`config.mk`:
```
export PLATFORM = ihp-sg13g2
export DESIGN_NAME = mux_scan_8
export DESIGN_NICKNAME = d
export VERILOG_FILES = /design/src/rtl/mux_scan_pkg.sv /design/src/rtl/mux_scan_8.sv
export SDC_FILE = /design/constraint.sdc
export NUM_CORES = 1
export LEC_CHECK = 0
export BUFFER_PORTS_ARGS = -buffer_cell sg13g2_buf_2
export CAP_MARGIN = 20
export CORE_MARGIN = 22
export CORE_UTILIZATION = 40
export CTS_CLUSTER_SIZE = 5
export DETAILED_ROUTE_END_ITERATION = 6
export HOLD_SLACK_MARGIN = 0.1
export SLEW_MARGIN = 30
export SYNTH_ARGS = -nofsm -noshare
export SYNTH_HDL_FRONTEND = slang
export SYNTH_SLANG_ARGS = --single-unit
```
`constraint.sdc`:
```
create_clock -name clk -period 1.1 [get_ports clk]
set_clock_uncertainty 0.05 [all_clocks]
set_input_delay 0.11 -clock clk [delete_from_list [all_inputs] [get_ports clk]]
set_output_delay 0.11 -clock clk [all_outputs]
set_load 0.01 [all_outputs]
```
`src/rtl/mux_scan_pkg.sv`:
```
// Shared types and constants for the 8-channel mux scanner.
package mux_scan_pkg;

    localparam int unsigned CH_COUNT = 8;
    localparam int unsigned IDX_W    = 3;

    typedef enum logic [1:0] {
        IDLE = 2'd0,
        SCAN = 2'd1,
        DONE = 2'd2
    } state_t;

    // Dwell counter width: clog2(dwell), never less than one bit.
    function automatic int unsigned dc_width(input int unsigned dwell);
        return (dwell > 1) ? $clog2(dwell) : 1;
    endfunction

endpackage

```
`src/rtl/mux_scan_8.sv`:
```
// Steps an external 8:1 mux through all channels, samples its output into a
// shadow register, and publishes each completed scan on data with a valid strobe.
module mux_scan_8
    import mux_scan_pkg::*;
#(
    parameter int unsigned DWELL = 1
) (
    input  logic                clk,
    input  logic                rst_n,
    input  logic                start,
    input  logic                cont,
    input  logic                m,
    output logic                s0,
    output logic                s1,
    output logic                s2,
    output logic [CH_COUNT-1:0] data,
    output logic                valid,
    output logic                busy
);

    localparam int unsigned DC_W = dc_width(DWELL);

    state_t              state_q, state_d;
    logic [IDX_W-1:0]    idx_q, idx_d;
    logic [DC_W-1:0]     dc_q, dc_d;
    logic [CH_COUNT-1:0] shadow_q, shadow_d;
    logic [CH_COUNT-1:0] data_q, data_d;
    logic [IDX_W-1:0]    sel_q, sel_d;
    logic                valid_q, valid_d;
    logic                busy_q, busy_d;

    // Next-state, counters, capture and registered-output values.
    always_comb begin
        state_d  = state_q;
        idx_d    = idx_q;
        dc_d     = dc_q;
        shadow_d = shadow_q;
        data_d   = data_q;
        case (state_q)
            SCAN: begin
                if (dc_q == DC_W'(DWELL - 1)) begin
                    dc_d            = '0;
                    shadow_d[idx_q] = m;
                    if (idx_q == IDX_W'(CH_COUNT - 1)) begin
                        state_d = DONE;
                        // Last channel goes straight to data; shadow bit 7 is not yet valid.
                        data_d  = {m, shadow_q[CH_COUNT-2:0]};
                    end else begin
                        idx_d = idx_q + IDX_W'(1);
                    end
                end else begin
                    dc_d = dc_q + DC_W'(1);
                end
            end
            DONE: begin
                if (start || cont) begin
                    state_d = SCAN;
                    idx_d   = '0;
                    dc_d    = '0;
                end else begin
                    state_d = IDLE;
                end
            end
            default: begin
                // IDLE and the unused encoding behave identically.
                if (start || cont) begin
                    state_d = SCAN;
                    idx_d   = '0;
                    dc_d    = '0;
                end else begin
                    state_d = IDLE;
                end
            end
        endcase
        valid_d = (state_d == DONE);
        busy_d  = (state_d != IDLE);
        sel_d   = (state_d == SCAN) ? idx_d : '0;
    end

    // State and output registers.
    always_ff @(posedge clk or negedge rst_n) begin
        if (!rst_n) begin
            state_q  <= IDLE;
            idx_q    <= '0;
            dc_q     <= '0;
            shadow_q <= '0;
            data_q   <= '0;
            sel_q    <= '0;
            valid_q  <= 1'b0;
            busy_q   <= 1'b0;
        end else begin
            state_q  <= state_d;
            idx_q    <= idx_d;
            dc_q     <= dc_d;
            shadow_q <= shadow_d;
            data_q   <= data_d;
            sel_q    <= sel_d;
            valid_q  <= valid_d;
            busy_q   <= busy_d;
        end
    end

    assign s0    = sel_q[2];
    assign s1    = sel_q[1];
    assign s2    = sel_q[0];
    assign data  = data_q;
    assign valid = valid_q;
    assign busy  = busy_q;

endmodule
```
==> reports/metrics.yaml, run 1 <==
setup_path:
  path_cells: "nand3b_1 > buf_1 > nor3_1 > mux2_1"
  crit_type: "reg2reg"
  path_buf_inv: 1
  r2r_slack_ns: 0.09
  critPathArrivalTime_ns: 1.04
  crit_family: "simple AND/OR/NAND/NOR gates"
  r2r_cells: 4
  end_kind: "register"
  crit_slowest_cell: "dfrbpq_1"
  r2r-end: "shadow_q[1]$_DFFE_PN0P_"
  timing.rr.start: "state_q[1]$_DFF_PN0_"
  critPathRequiredTime_ns: 1.13
  crit_fanout: 6
  max_stage_delay_ns: 0.21
  start_kind: "register"
global_routing:
  grt_use_metal2_pct: 7.24
  grt_busiest_layer: "Metal2"
  grt_max_degree: 9
  antenna_found_initial: 0
  grt_pass1_vias: 674
  grt_first_pass_wirelength_microns: 4200
  track_usage_pct: 3.29
  grt_remaining_overflow: 0
  gr-usage-metal3_pct: 6.03
  use_metal4_pct: 0
sta:
  setup_ws_ns: 0.0948
  fin_tns_setup_ns: 0
  fin_crit_sh_pct: 91.4
  drv_fanout: 0
  max_freq_mhz: 995
  setup_viol: 0
  tightestPinTransition_ns: 0.209
  drv_slew: 0
  relSlewSlack_pct: 91.7
  hold_viol: 0
  holdWs_ns: 0.271
  period_needed_ns: 1.01
  rsz0062_at_grt: "no"
routing:
  drtAntennaViolNets: 0
  dr.first_iter.drc_count: 37
  drc: 0
  vias: 605
  firstDrtPassIters: 2
  wl_per_cell_microns: 24.9
  viasPerCell: 5.82
  finalWirelength_microns: 2590
logic_synthesis:
  syn_inst: 72
  yosysWarnings: 1
  synthSimpleGateAreaFrac_pct: 11.9
  seq_area_frac_synth_pct: 65.3
  synth_comb_area_leader: "multiplexers"
  netlist_area_sq_um: 1800
  synth_cell_types: 21
  synth_xor_area_share_pct: 1.61
  syn_nets: 77
  synth_compound_area_share_pct: 2.32
  synth_seq_cells: 24
  synth_area_per_cell_sq_um: 25.0
  synth_mux_area_share_pct: 15.1
clock_network:
  cts_resized: 0
  cts.sinks: 24
  cts_max_path_buffers: 2
  cts_tree: "built"
  cts-buffers-inserted: 5
  path_clk_slew_ns: 0.06
  insertion_delay_ns: 0.20
  root_buffer: "buf_2"
  h-tree-depth: 2
power_and_ir_drop:
  p_leak_nw: 150
  ir_worst_vdd_mv: 7.93
  powerDensity_nw_per_um2: 1480
floorplanning:
  rows: 17
  dieArea_sq_um: 12300
  die_w_microns: 111
  top_level_ports: 18
  start_util_pct: 42.0
  core-area_sq_um: 4290
  nWellTaps: 0
  die_h_microns: 111
min_path:
  hp-start: "data[2]$_DFFE_PN0P_"
  hp-class: "reg2reg"
  hold_path_depth: 1
  hold_end: "data[2]$_DFFE_PN0P_"
place:
  placed_cell_area_sq_um: 1960
  hpwl_microns: 2020
  finalWeightedCongestion: 0.529
  io_buffers: 17
  pre_cts_slack_ns: 0.105
finish:
  nets: 111
  layout-drive-gt1-share_pct: 24.0
  syn2layout_area_growth_pct: 14.9
  fillers: 243
  n_antenna_cell: 0
  fin_area_sq_um: 2070
run_status:
  status: "complete, no violations"
flow_run:
  drv_cap: 0
logic make-up after synthesis:
family                 after synthesis
flip-flops                          24
buffers and inverters                4
AND/OR/NAND/NOR                     23
multiplexers                        15
AO/OA/AOI/OAI                        4
XOR/XNOR                             2
worst register-to-register path: cells and delay by family (launching register included):
kind | cells | stage delay, ns
and+or+nand+nor | 2 | 0.30
DFF | 1 | 0.21
muxes | 1 | 0.19
buffers and inverters | 1 | 0.16
routing by layer:
layer   part of all wire [%]  routed length, microns  up-vias
Metal1                     -                       -      333
Metal2                    47                    1230      268
Metal3                    52                    1350        4
Metal4                  0.77                      20        0
Metal5                     0                       0        -
worst max path at each step:
stage	cells past startpoint	to	startpoint
floorplan	6	data[0]$_DFFE_PN0P_	idx_q[0]$_DFF_PN0_
global placement	4	shadow_q[1]$_DFFE_PN0P_	state_q[1]$_DFF_PN0_
detailed placement	4	shadow_q[1]$_DFFE_PN0P_	state_q[1]$_DFF_PN0_
CTS	4	shadow_q[1]$_DFFE_PN0P_	state_q[1]$_DFF_PN0_
global route	4	shadow_q[1]$_DFFE_PN0P_	state_q[1]$_DFF_PN0_
finish	4	shadow_q[1]$_DFFE_PN0P_	state_q[1]$_DFF_PN0_
report_power, final:
part / total, mW / internal [mW] / switching (mW)
sequential: 1.90 / 1.76 / 0.144
combinational: 0.897 / 0.497 / 0.400
clock: 0.255 / 0.0908 / 0.164
final cells by class:
cell class / count / area [sq um] / share of cell area, %
timing repair buffer: 30 / 285 / 13.8
sequential: 24 / 1180 / 56.8
clock buffer: 5 / 45.4 / 2.19
multi-input combinational: 44 / 557 / 26.9
inverter: 1 / 5.44 / 0.263
cell usage in the layout, fill, tap and decap left out:
cell type,synthesis,layout
nand2b_2,1,1
mux2_1,15,15
nand3b_1,1,1
nor2b_1,3,3
a221oi_1,1,1
dlygate4sd3_1,0,4
buf_1,0,9
a21oi_1,1,1
xor2_1,1,1
nand2b_1,1,1
dfrbpq_1,24,24
or2_1,1,1
o21ai_1,2,2
nor2_2,1,1
nor3_1,3,3
xnor2_1,1,1
buf_2,0,22
nand2_1,3,3
nor4_1,2,2
nor2_1,6,6
inv_1,1,1
nor3_2,1,1
repair_timing:
item	in CTS	in global routing
endpoints found under the hold margin	4	2
hold buffers	3	1
setup buffers	0	0
cells in the mapped netlist:
library cell / n / area, sq um
mux2_1: 15 / 272
dfrbpq_1: 24 / 1180
nand2b_2: 1 / 14.5
buf_4: 1 / 14.5
nor3_2: 1 / 16.3
a21oi_1: 1 / 9.07
buf_8: 2 / 47.2
nand2_1: 3 / 21.8
inv_1: 1 / 5.44
nor2b_1: 3 / 27.2
nor4_1: 2 / 21.8
o21ai_1: 2 / 18.1
xor2_1: 1 / 14.5
nand2b_1: 1 / 9.07
nor2_2: 1 / 10.9
a221oi_1: 1 / 14.5
xnor2_1: 1 / 14.5
nand3b_1: 1 / 12.7
nor2_1: 6 / 43.5
nor3_1: 3 / 27.2
or2_1: 1 / 9.07
state kept, by name, indices dropped and copies added, names as in the netlist:
name and cells:
idx_q 3, sel_q 3, busy 1, state_q 2
shadow_q 7, data 8
metrics by stage:
step                      total power [mW]  cells  util (%)
final                                 3.05    104      48.2
after global routing                  3.23    104      48.2
after CTS                             3.08    103      47.9
after detailed placement              2.83     95      45.7
after global placement                2.81     95      45.7
after floorplan                       2.57     72         -
(Power assumes the default switching activity.)
==> run 2: changes to the inputs <==
CORE_MARGIN = 20   (was 22)
==> reports/metrics.yaml, run 2 (synthesis results as in run 1) <==
run_status:
  status: "complete, no violations"  # unchanged
power_and_ir_drop:
  ir_worst_vdd_mv: 10.6  # was 7.93 mV
  powerDensity_nw_per_um2: 1470  # was 1480 nW/um^2
  p_leak_nw: 149  # was 150 nW
finish:
  layout-drive-gt1-share_pct: 25.0  # was 24.0%
  largest_register_ffs: 8  # unchanged
  multi_input_area_sq_um: 564  # was 557 sq um
  final_cell_mix: "dfrbpq_1 (24), buf_2 (22), mux2_1 (15)"  # unchanged
  fin_util_pct: 48.4  # was 48.2%
  nets: 111  # unchanged
  n_antenna_cell: 0  # unchanged
  fillers: 247  # was 243
  ff_latch_area_sq_um: 1180  # unchanged
  syn2layout_area_growth_pct: 15.3  # was 14.9%
  final_common_cell: "dfrbpq_1"  # unchanged
min_path:
  hp-start: "data[0]$_DFFE_PN0P_"  # was data[2]$_DFFE_PN0P_
  hp-class: "reg2reg"  # unchanged
global_routing:
  grt_max_degree: 9  # unchanged
  grt_first_pass_wirelength_microns: 4130  # was 4200 microns
  grt_remaining_overflow: 0  # unchanged
  grt_pass1_vias: 713  # was 674
  track_usage_pct: 3.53  # was 3.29%
  antenna_found_initial: 0  # unchanged
clock_network:
  cts_setup_buffers: 0  # unchanged
  cts.sinks: 24  # unchanged
  cts_tree: "built"  # unchanged
  cts_max_path_buffers: 2  # unchanged
  cts-buffers-inserted: 5  # unchanged
  insertion_delay_ns: 0.20  # about the same
  root_buffer: "buf_2"  # unchanged
  h-tree-depth: 2  # unchanged
  path_clk_slew_ns: 0.07  # was 0.06 ns
sta:
  drv_slew: 0  # unchanged
  fin_tns_setup_ns: 0  # unchanged
  period_needed_ns: 0.993  # was 1.01 ns
  fin_crit_sh_pct: 90.2  # was 91.4%
  rsz0062_at_grt: "no"  # unchanged
  holdWs_ns: 0.273  # was 0.271 ns
  max_freq_mhz: 1010  # was 995 MHz
  tightestPinTransition_ns: 0.220  # was 0.209 ns
  relSlewSlack_pct: 91.2  # was 91.7%
  hold_viol: 0  # unchanged
  setup_viol: 0  # unchanged
  drv_fanout: 0  # unchanged
routing:
  drtAntennaViolNets: 0  # unchanged
  drc: 0  # unchanged
  firstDrtPassIters: 2  # unchanged
  dr_wl_metal3_microns: 1300  # was 1350 microns
  viasPerCell: 5.88  # was 5.82
  dr.first_iter.drc_count: 27  # was 37
  wl_per_cell_microns: 24.1  # was 24.9 microns
  drt-metal2-wl_microns: 1210  # was 1230 microns
  vias: 612  # was 605
  wl_metal4_microns: 0  # was 20 microns
  finalWirelength_microns: 2510  # was 2590 microns
floorplanning:
  dieArea_sq_um: 11500  # was 12300 sq um
  top_level_ports: 18  # unchanged
  die_h_microns: 107  # was 111 microns
  rows: 17  # unchanged
  nWellTaps: 0  # unchanged
  core-area_sq_um: 4290  # unchanged
  start_util_pct: 42.0  # unchanged
  die_w_microns: 107  # was 111 microns
setup_path:
  r2r-end: "shadow_q[3]$_DFFE_PN0P_"  # was shadow_q[1]$_DFFE_PN0P_
  end_kind: "register"  # unchanged
  critical_path.endpoint: "shadow_q[3]$_DFFE_PN0P_"  # was shadow_q[1]$_DFFE_PN0P_
  start_kind: "register"  # unchanged
  critPathArrivalTime_ns: 1.04  # about the same
  r2r_slack_ns: 0.11  # was 0.09 ns
  crit_fanout: 6  # unchanged
  r2r_cells: 4  # unchanged
  critPathRequiredTime_ns: 1.15  # was 1.13 ns
  setup.worst_path.start: "state_q[1]$_DFF_PN0_"  # unchanged
  timing.rr.start: "state_q[1]$_DFF_PN0_"  # unchanged
  crit_type: "reg2reg"  # unchanged
place:
  io_buffers: 17  # unchanged
  finalWeightedCongestion: 0.494  # was 0.529
  hpwl_microns: 1930  # was 2020 microns
flow_run:
  drv_cap: 0  # unchanged
## run 2: cell types whose count changed in the layout (fill, tap and decap cells not counted)
cell and delta:
nor3_1 -1, nor3_2 +1
## run 2: where the power goes
part	internal, mW	switching, mW
combinational	0.499	0.395
clock	0.0909	0.168
sequential	1.76	0.147
total	2.35	0.710
## run 2: critical path: stages (launching register included)
cell      delay (ns)
dfrbpq_1        0.21
nand3b_1        0.16
buf_1           0.16
nor3_2          0.12
mux2_1          0.18
## run 2: worst min path at each step
stage / endpoint / slack, ns / depth (start not counted)
after floorplan: busy$_DFF_PN0_ / 0.16 / 0
after global routing: data[5]$_DFFE_PN0P_ / 0.29 / 1
final: data[0]$_DFFE_PN0P_ / 0.27 / 1
after global placement: data[5]$_DFFE_PN0P_ / 0.26 / 1
after CTS: data[7]$_DFFE_PN0P_ / 0.10 / 2
after detailed placement: data[5]$_DFFE_PN0P_ / 0.26 / 1
## run 2: per-stage QoR
step	std cells	total power [mW]	setup slack, ns	instance area [sq um]
after floorplan	72	2.57	0.186	1800
after global placement	95	2.81	0.119	1960
after detailed placement	95	2.82	0.0792	1960
after CTS	103	3.08	0.0601	2050
after global routing	104	3.24	0.0331	2080
final	104	3.06	0.107	2080
## run 2: layer usage
| metal | up-vias | global-route usage, % | share of wire [%] |
|---|---|---|---|
| Metal4 | 0 | 0 | 0 |
| Metal5 | - | 0 | 0 |
| Metal3 | 0 | 6.24 | 52 |
| Metal2 | 282 | 8.10 | 48 |
| Metal1 | 330 | - | - |
## run 2: layout make-up
type	instances	area share (%)
inverter	1	0.262
clock buffer	5	2.19
sequential	24	56.6
timing repair buffer	30	13.7
multi-input combinational	44	27.2
## run 2: repair_timing
action	CTS	global route
setup endpoints to repair	0	1
hold buffers	3	1
gates resized for setup	0	1
hold endpoints to repair	7	1
==> run 3: changes to the inputs <==
REMOVE_ABC_BUFFERS = 1   (was default)
==> reports/metrics.yaml, run 3 (synthesis results as in run 1) <==
run_status:
  status: "complete, no violations"  # unchanged
finish:
  stdcell_count: 102  # was 104
  layout-drive-gt1-share_pct: 25.5  # was 25.0%
  n_antenna_cell: 0  # unchanged
  nets: 109  # was 111
  final_common_cell: "dfrbpq_1"  # unchanged
  largest_register_ffs: 8  # unchanged
  syn2layout_area_growth_pct: 14.5  # was 15.3%
  fillers: 245  # was 247
  multi_input_area_sq_um: 557  # was 564 sq um
  final_cell_mix: "dfrbpq_1 (24), buf_2 (22), mux2_1 (15)"  # unchanged
  ff_latch_area_sq_um: 1180  # unchanged
setup_path:
  critPathRequiredTime_ns: 1.13  # was 1.15 ns
  path_buf_inv: 1  # unchanged
  crit_slowest_cell: "dfrbpq_1"  # unchanged
  timing.rr.start: "idx_q[1]$_DFF_PN0_"  # was state_q[1]$_DFF_PN0_
  path_cells: "nand2_1 > nor2_2 > buf_8 > mux2_1"  # was nand3b_1 > buf_1 > nor3_2 > mux2_1
  r2r-end: "data[1]$_DFFE_PN0P_"  # was shadow_q[3]$_DFFE_PN0P_
  r2r_slack_ns: 0.13  # was 0.11 ns
  r2r_cells: 4  # unchanged
  start_kind: "register"  # unchanged
  crit_family: "simple AND/OR/NAND/NOR gates"  # unchanged
  critPathArrivalTime_ns: 1.00  # was 1.04 ns
  setup.worst_path.start: "idx_q[1]$_DFF_PN0_"  # was state_q[1]$_DFF_PN0_
  end_kind: "register"  # unchanged
  crit_fanout: 7  # was 6
  max_stage_delay_ns: 0.26  # was 0.21 ns
  cp_num_cells: 4  # unchanged
  crit_type: "reg2reg"  # unchanged
  critical_path.endpoint: "data[1]$_DFFE_PN0P_"  # was shadow_q[3]$_DFFE_PN0P_
routing:
  dr.first_iter.drc_count: 36  # was 27
  dr_wl_metal3_microns: 1210  # was 1300 microns
  drc: 0  # unchanged
  drtAntennaViolNets: 0  # unchanged
  wl_metal4_microns: 0  # unchanged
  firstDrtPassIters: 4  # was 2
  wl_per_cell_microns: 25.4  # was 24.1 microns
  drt-metal2-wl_microns: 1380  # was 1210 microns
  finalWirelength_microns: 2590  # was 2510 microns
  viasPerCell: 5.87  # was 5.88
  vias: 599  # was 612
sta:
  setup_viol: 0  # unchanged
  drv_slew: 0  # unchanged
  hold_viol: 0  # unchanged
  fin_crit_sh_pct: 88.3  # was 90.2%
  relSlewSlack_pct: 91.4  # was 91.2%
  tightestPinTransition_ns: 0.217  # was 0.220 ns
  rsz0062_at_grt: "no"  # unchanged
  drv_fanout: 0  # unchanged
  max_freq_mhz: 1030  # was 1010 MHz
  period_needed_ns: 0.971  # was 0.993 ns
  holdWs_ns: 0.118  # was 0.273 ns
min_path:
  hp-class: "in2reg"  # was reg2reg
floorplanning:
  dieArea_sq_um: 11500  # unchanged
  die_w_microns: 107  # unchanged
  start_util_pct: 42.0  # unchanged
  core-area_sq_um: 4290  # unchanged
  top_level_ports: 18  # unchanged
  die_h_microns: 107  # unchanged
  nWellTaps: 0  # unchanged
  rows: 17  # unchanged
power_and_ir_drop:
  ir_worst_vdd_mv: 7.11  # was 10.6 mV
  p_leak_nw: 151  # was 149 nW
  powerDensity_nw_per_um2: 1490  # was 1470 nW/um^2
  finalPower_mw: 3.06  # about the same
flow_run:
  drv_cap: 0  # unchanged
clock_network:
  cts_tree: "built"  # unchanged
  insertion_delay_ns: 0.19  # was 0.20 ns
  h-tree-depth: 2  # unchanged
  cts-buffers-inserted: 5  # unchanged
  path_clk_slew_ns: 0.06  # was 0.07 ns
  cts_max_path_buffers: 2  # unchanged
  cts.sinks: 24  # unchanged
  root_buffer: "buf_2"  # unchanged
global_routing:
  grt_max_degree: 9  # unchanged
  grt_pass1_vias: 688  # was 713
  grt_first_pass_wirelength_microns: 4160  # was 4130 microns
  grt_remaining_overflow: 0  # unchanged
  antenna_found_initial: 0  # unchanged
  track_usage_pct: 3.49  # was 3.53%
place:
  hpwl_microns: 2000  # was 1930 microns
  placedCellCount: 94  # was 95
  io_buffers: 17  # unchanged
  finalWeightedCongestion: 0.482  # was 0.494
[run 3: cell count changes in the layout (fill, tap and decap cells not counted), sizes merged]
cell	before	now
buf	31	30
dlygate4sd3	4	3
[run 3: metrics by stage]
stage	worst slack, ns	cell area [sq um]	setup TNS, ns	utilization (%)
after floorplan	-0.00567	1740	-0.0454	-
after global placement	0.136	1970	0	45.9
after detailed placement	0.142	1970	0	45.9
after CTS	0.121	2060	0	48.1
after global routing	0.0349	2060	0	48.1
final	0.129	2060	0	48.1
[run 3: metal layers]
metal | GRT usage, % | part of all wire, %
Metal3 | 6.01 | 47
Metal4 | 0 | 0
Metal5 | 0 | 0
Metal2 | 8.23 | 53
[run 3: area by class of cell]
type / count / share of cell area (%)
repair buffers: 28 / 13.5
flip-flops and latches: 24 / 57.0
clock buffers: 5 / 2.20
multi-input cells: 44 / 27.0
inverters: 1 / 0.264
[run 3: what timing repair did]
item,in CTS,in global routing
resized for setup,0,0
hold endpoints to repair,4,0
hold buffers,3,0
setup buffers,0,0
[run 3: power breakdown]
part	internal (mW)	switching (mW)
clock network	0.0908	0.159
registers	1.76	0.151
logic	0.515	0.389
total	2.36	0.699
[run 3: worst min path at each step]
stage,slack (ns),startpoint,depth (start not counted),end
after floorplan,0.16,rst_n,0,busy$_DFF_PN0_
after global placement,0.26,rst_n,1,data[3]$_DFFE_PN0P_
after detailed placement,0.26,rst_n,1,shadow_q[6]$_DFFE_PN0P_
after CTS,0.11,m,2,shadow_q[2]$_DFFE_PN0P_
after global routing,0.10,m,2,shadow_q[2]$_DFFE_PN0P_
final,0.12,m,2,shadow_q[2]$_DFFE_PN0P_
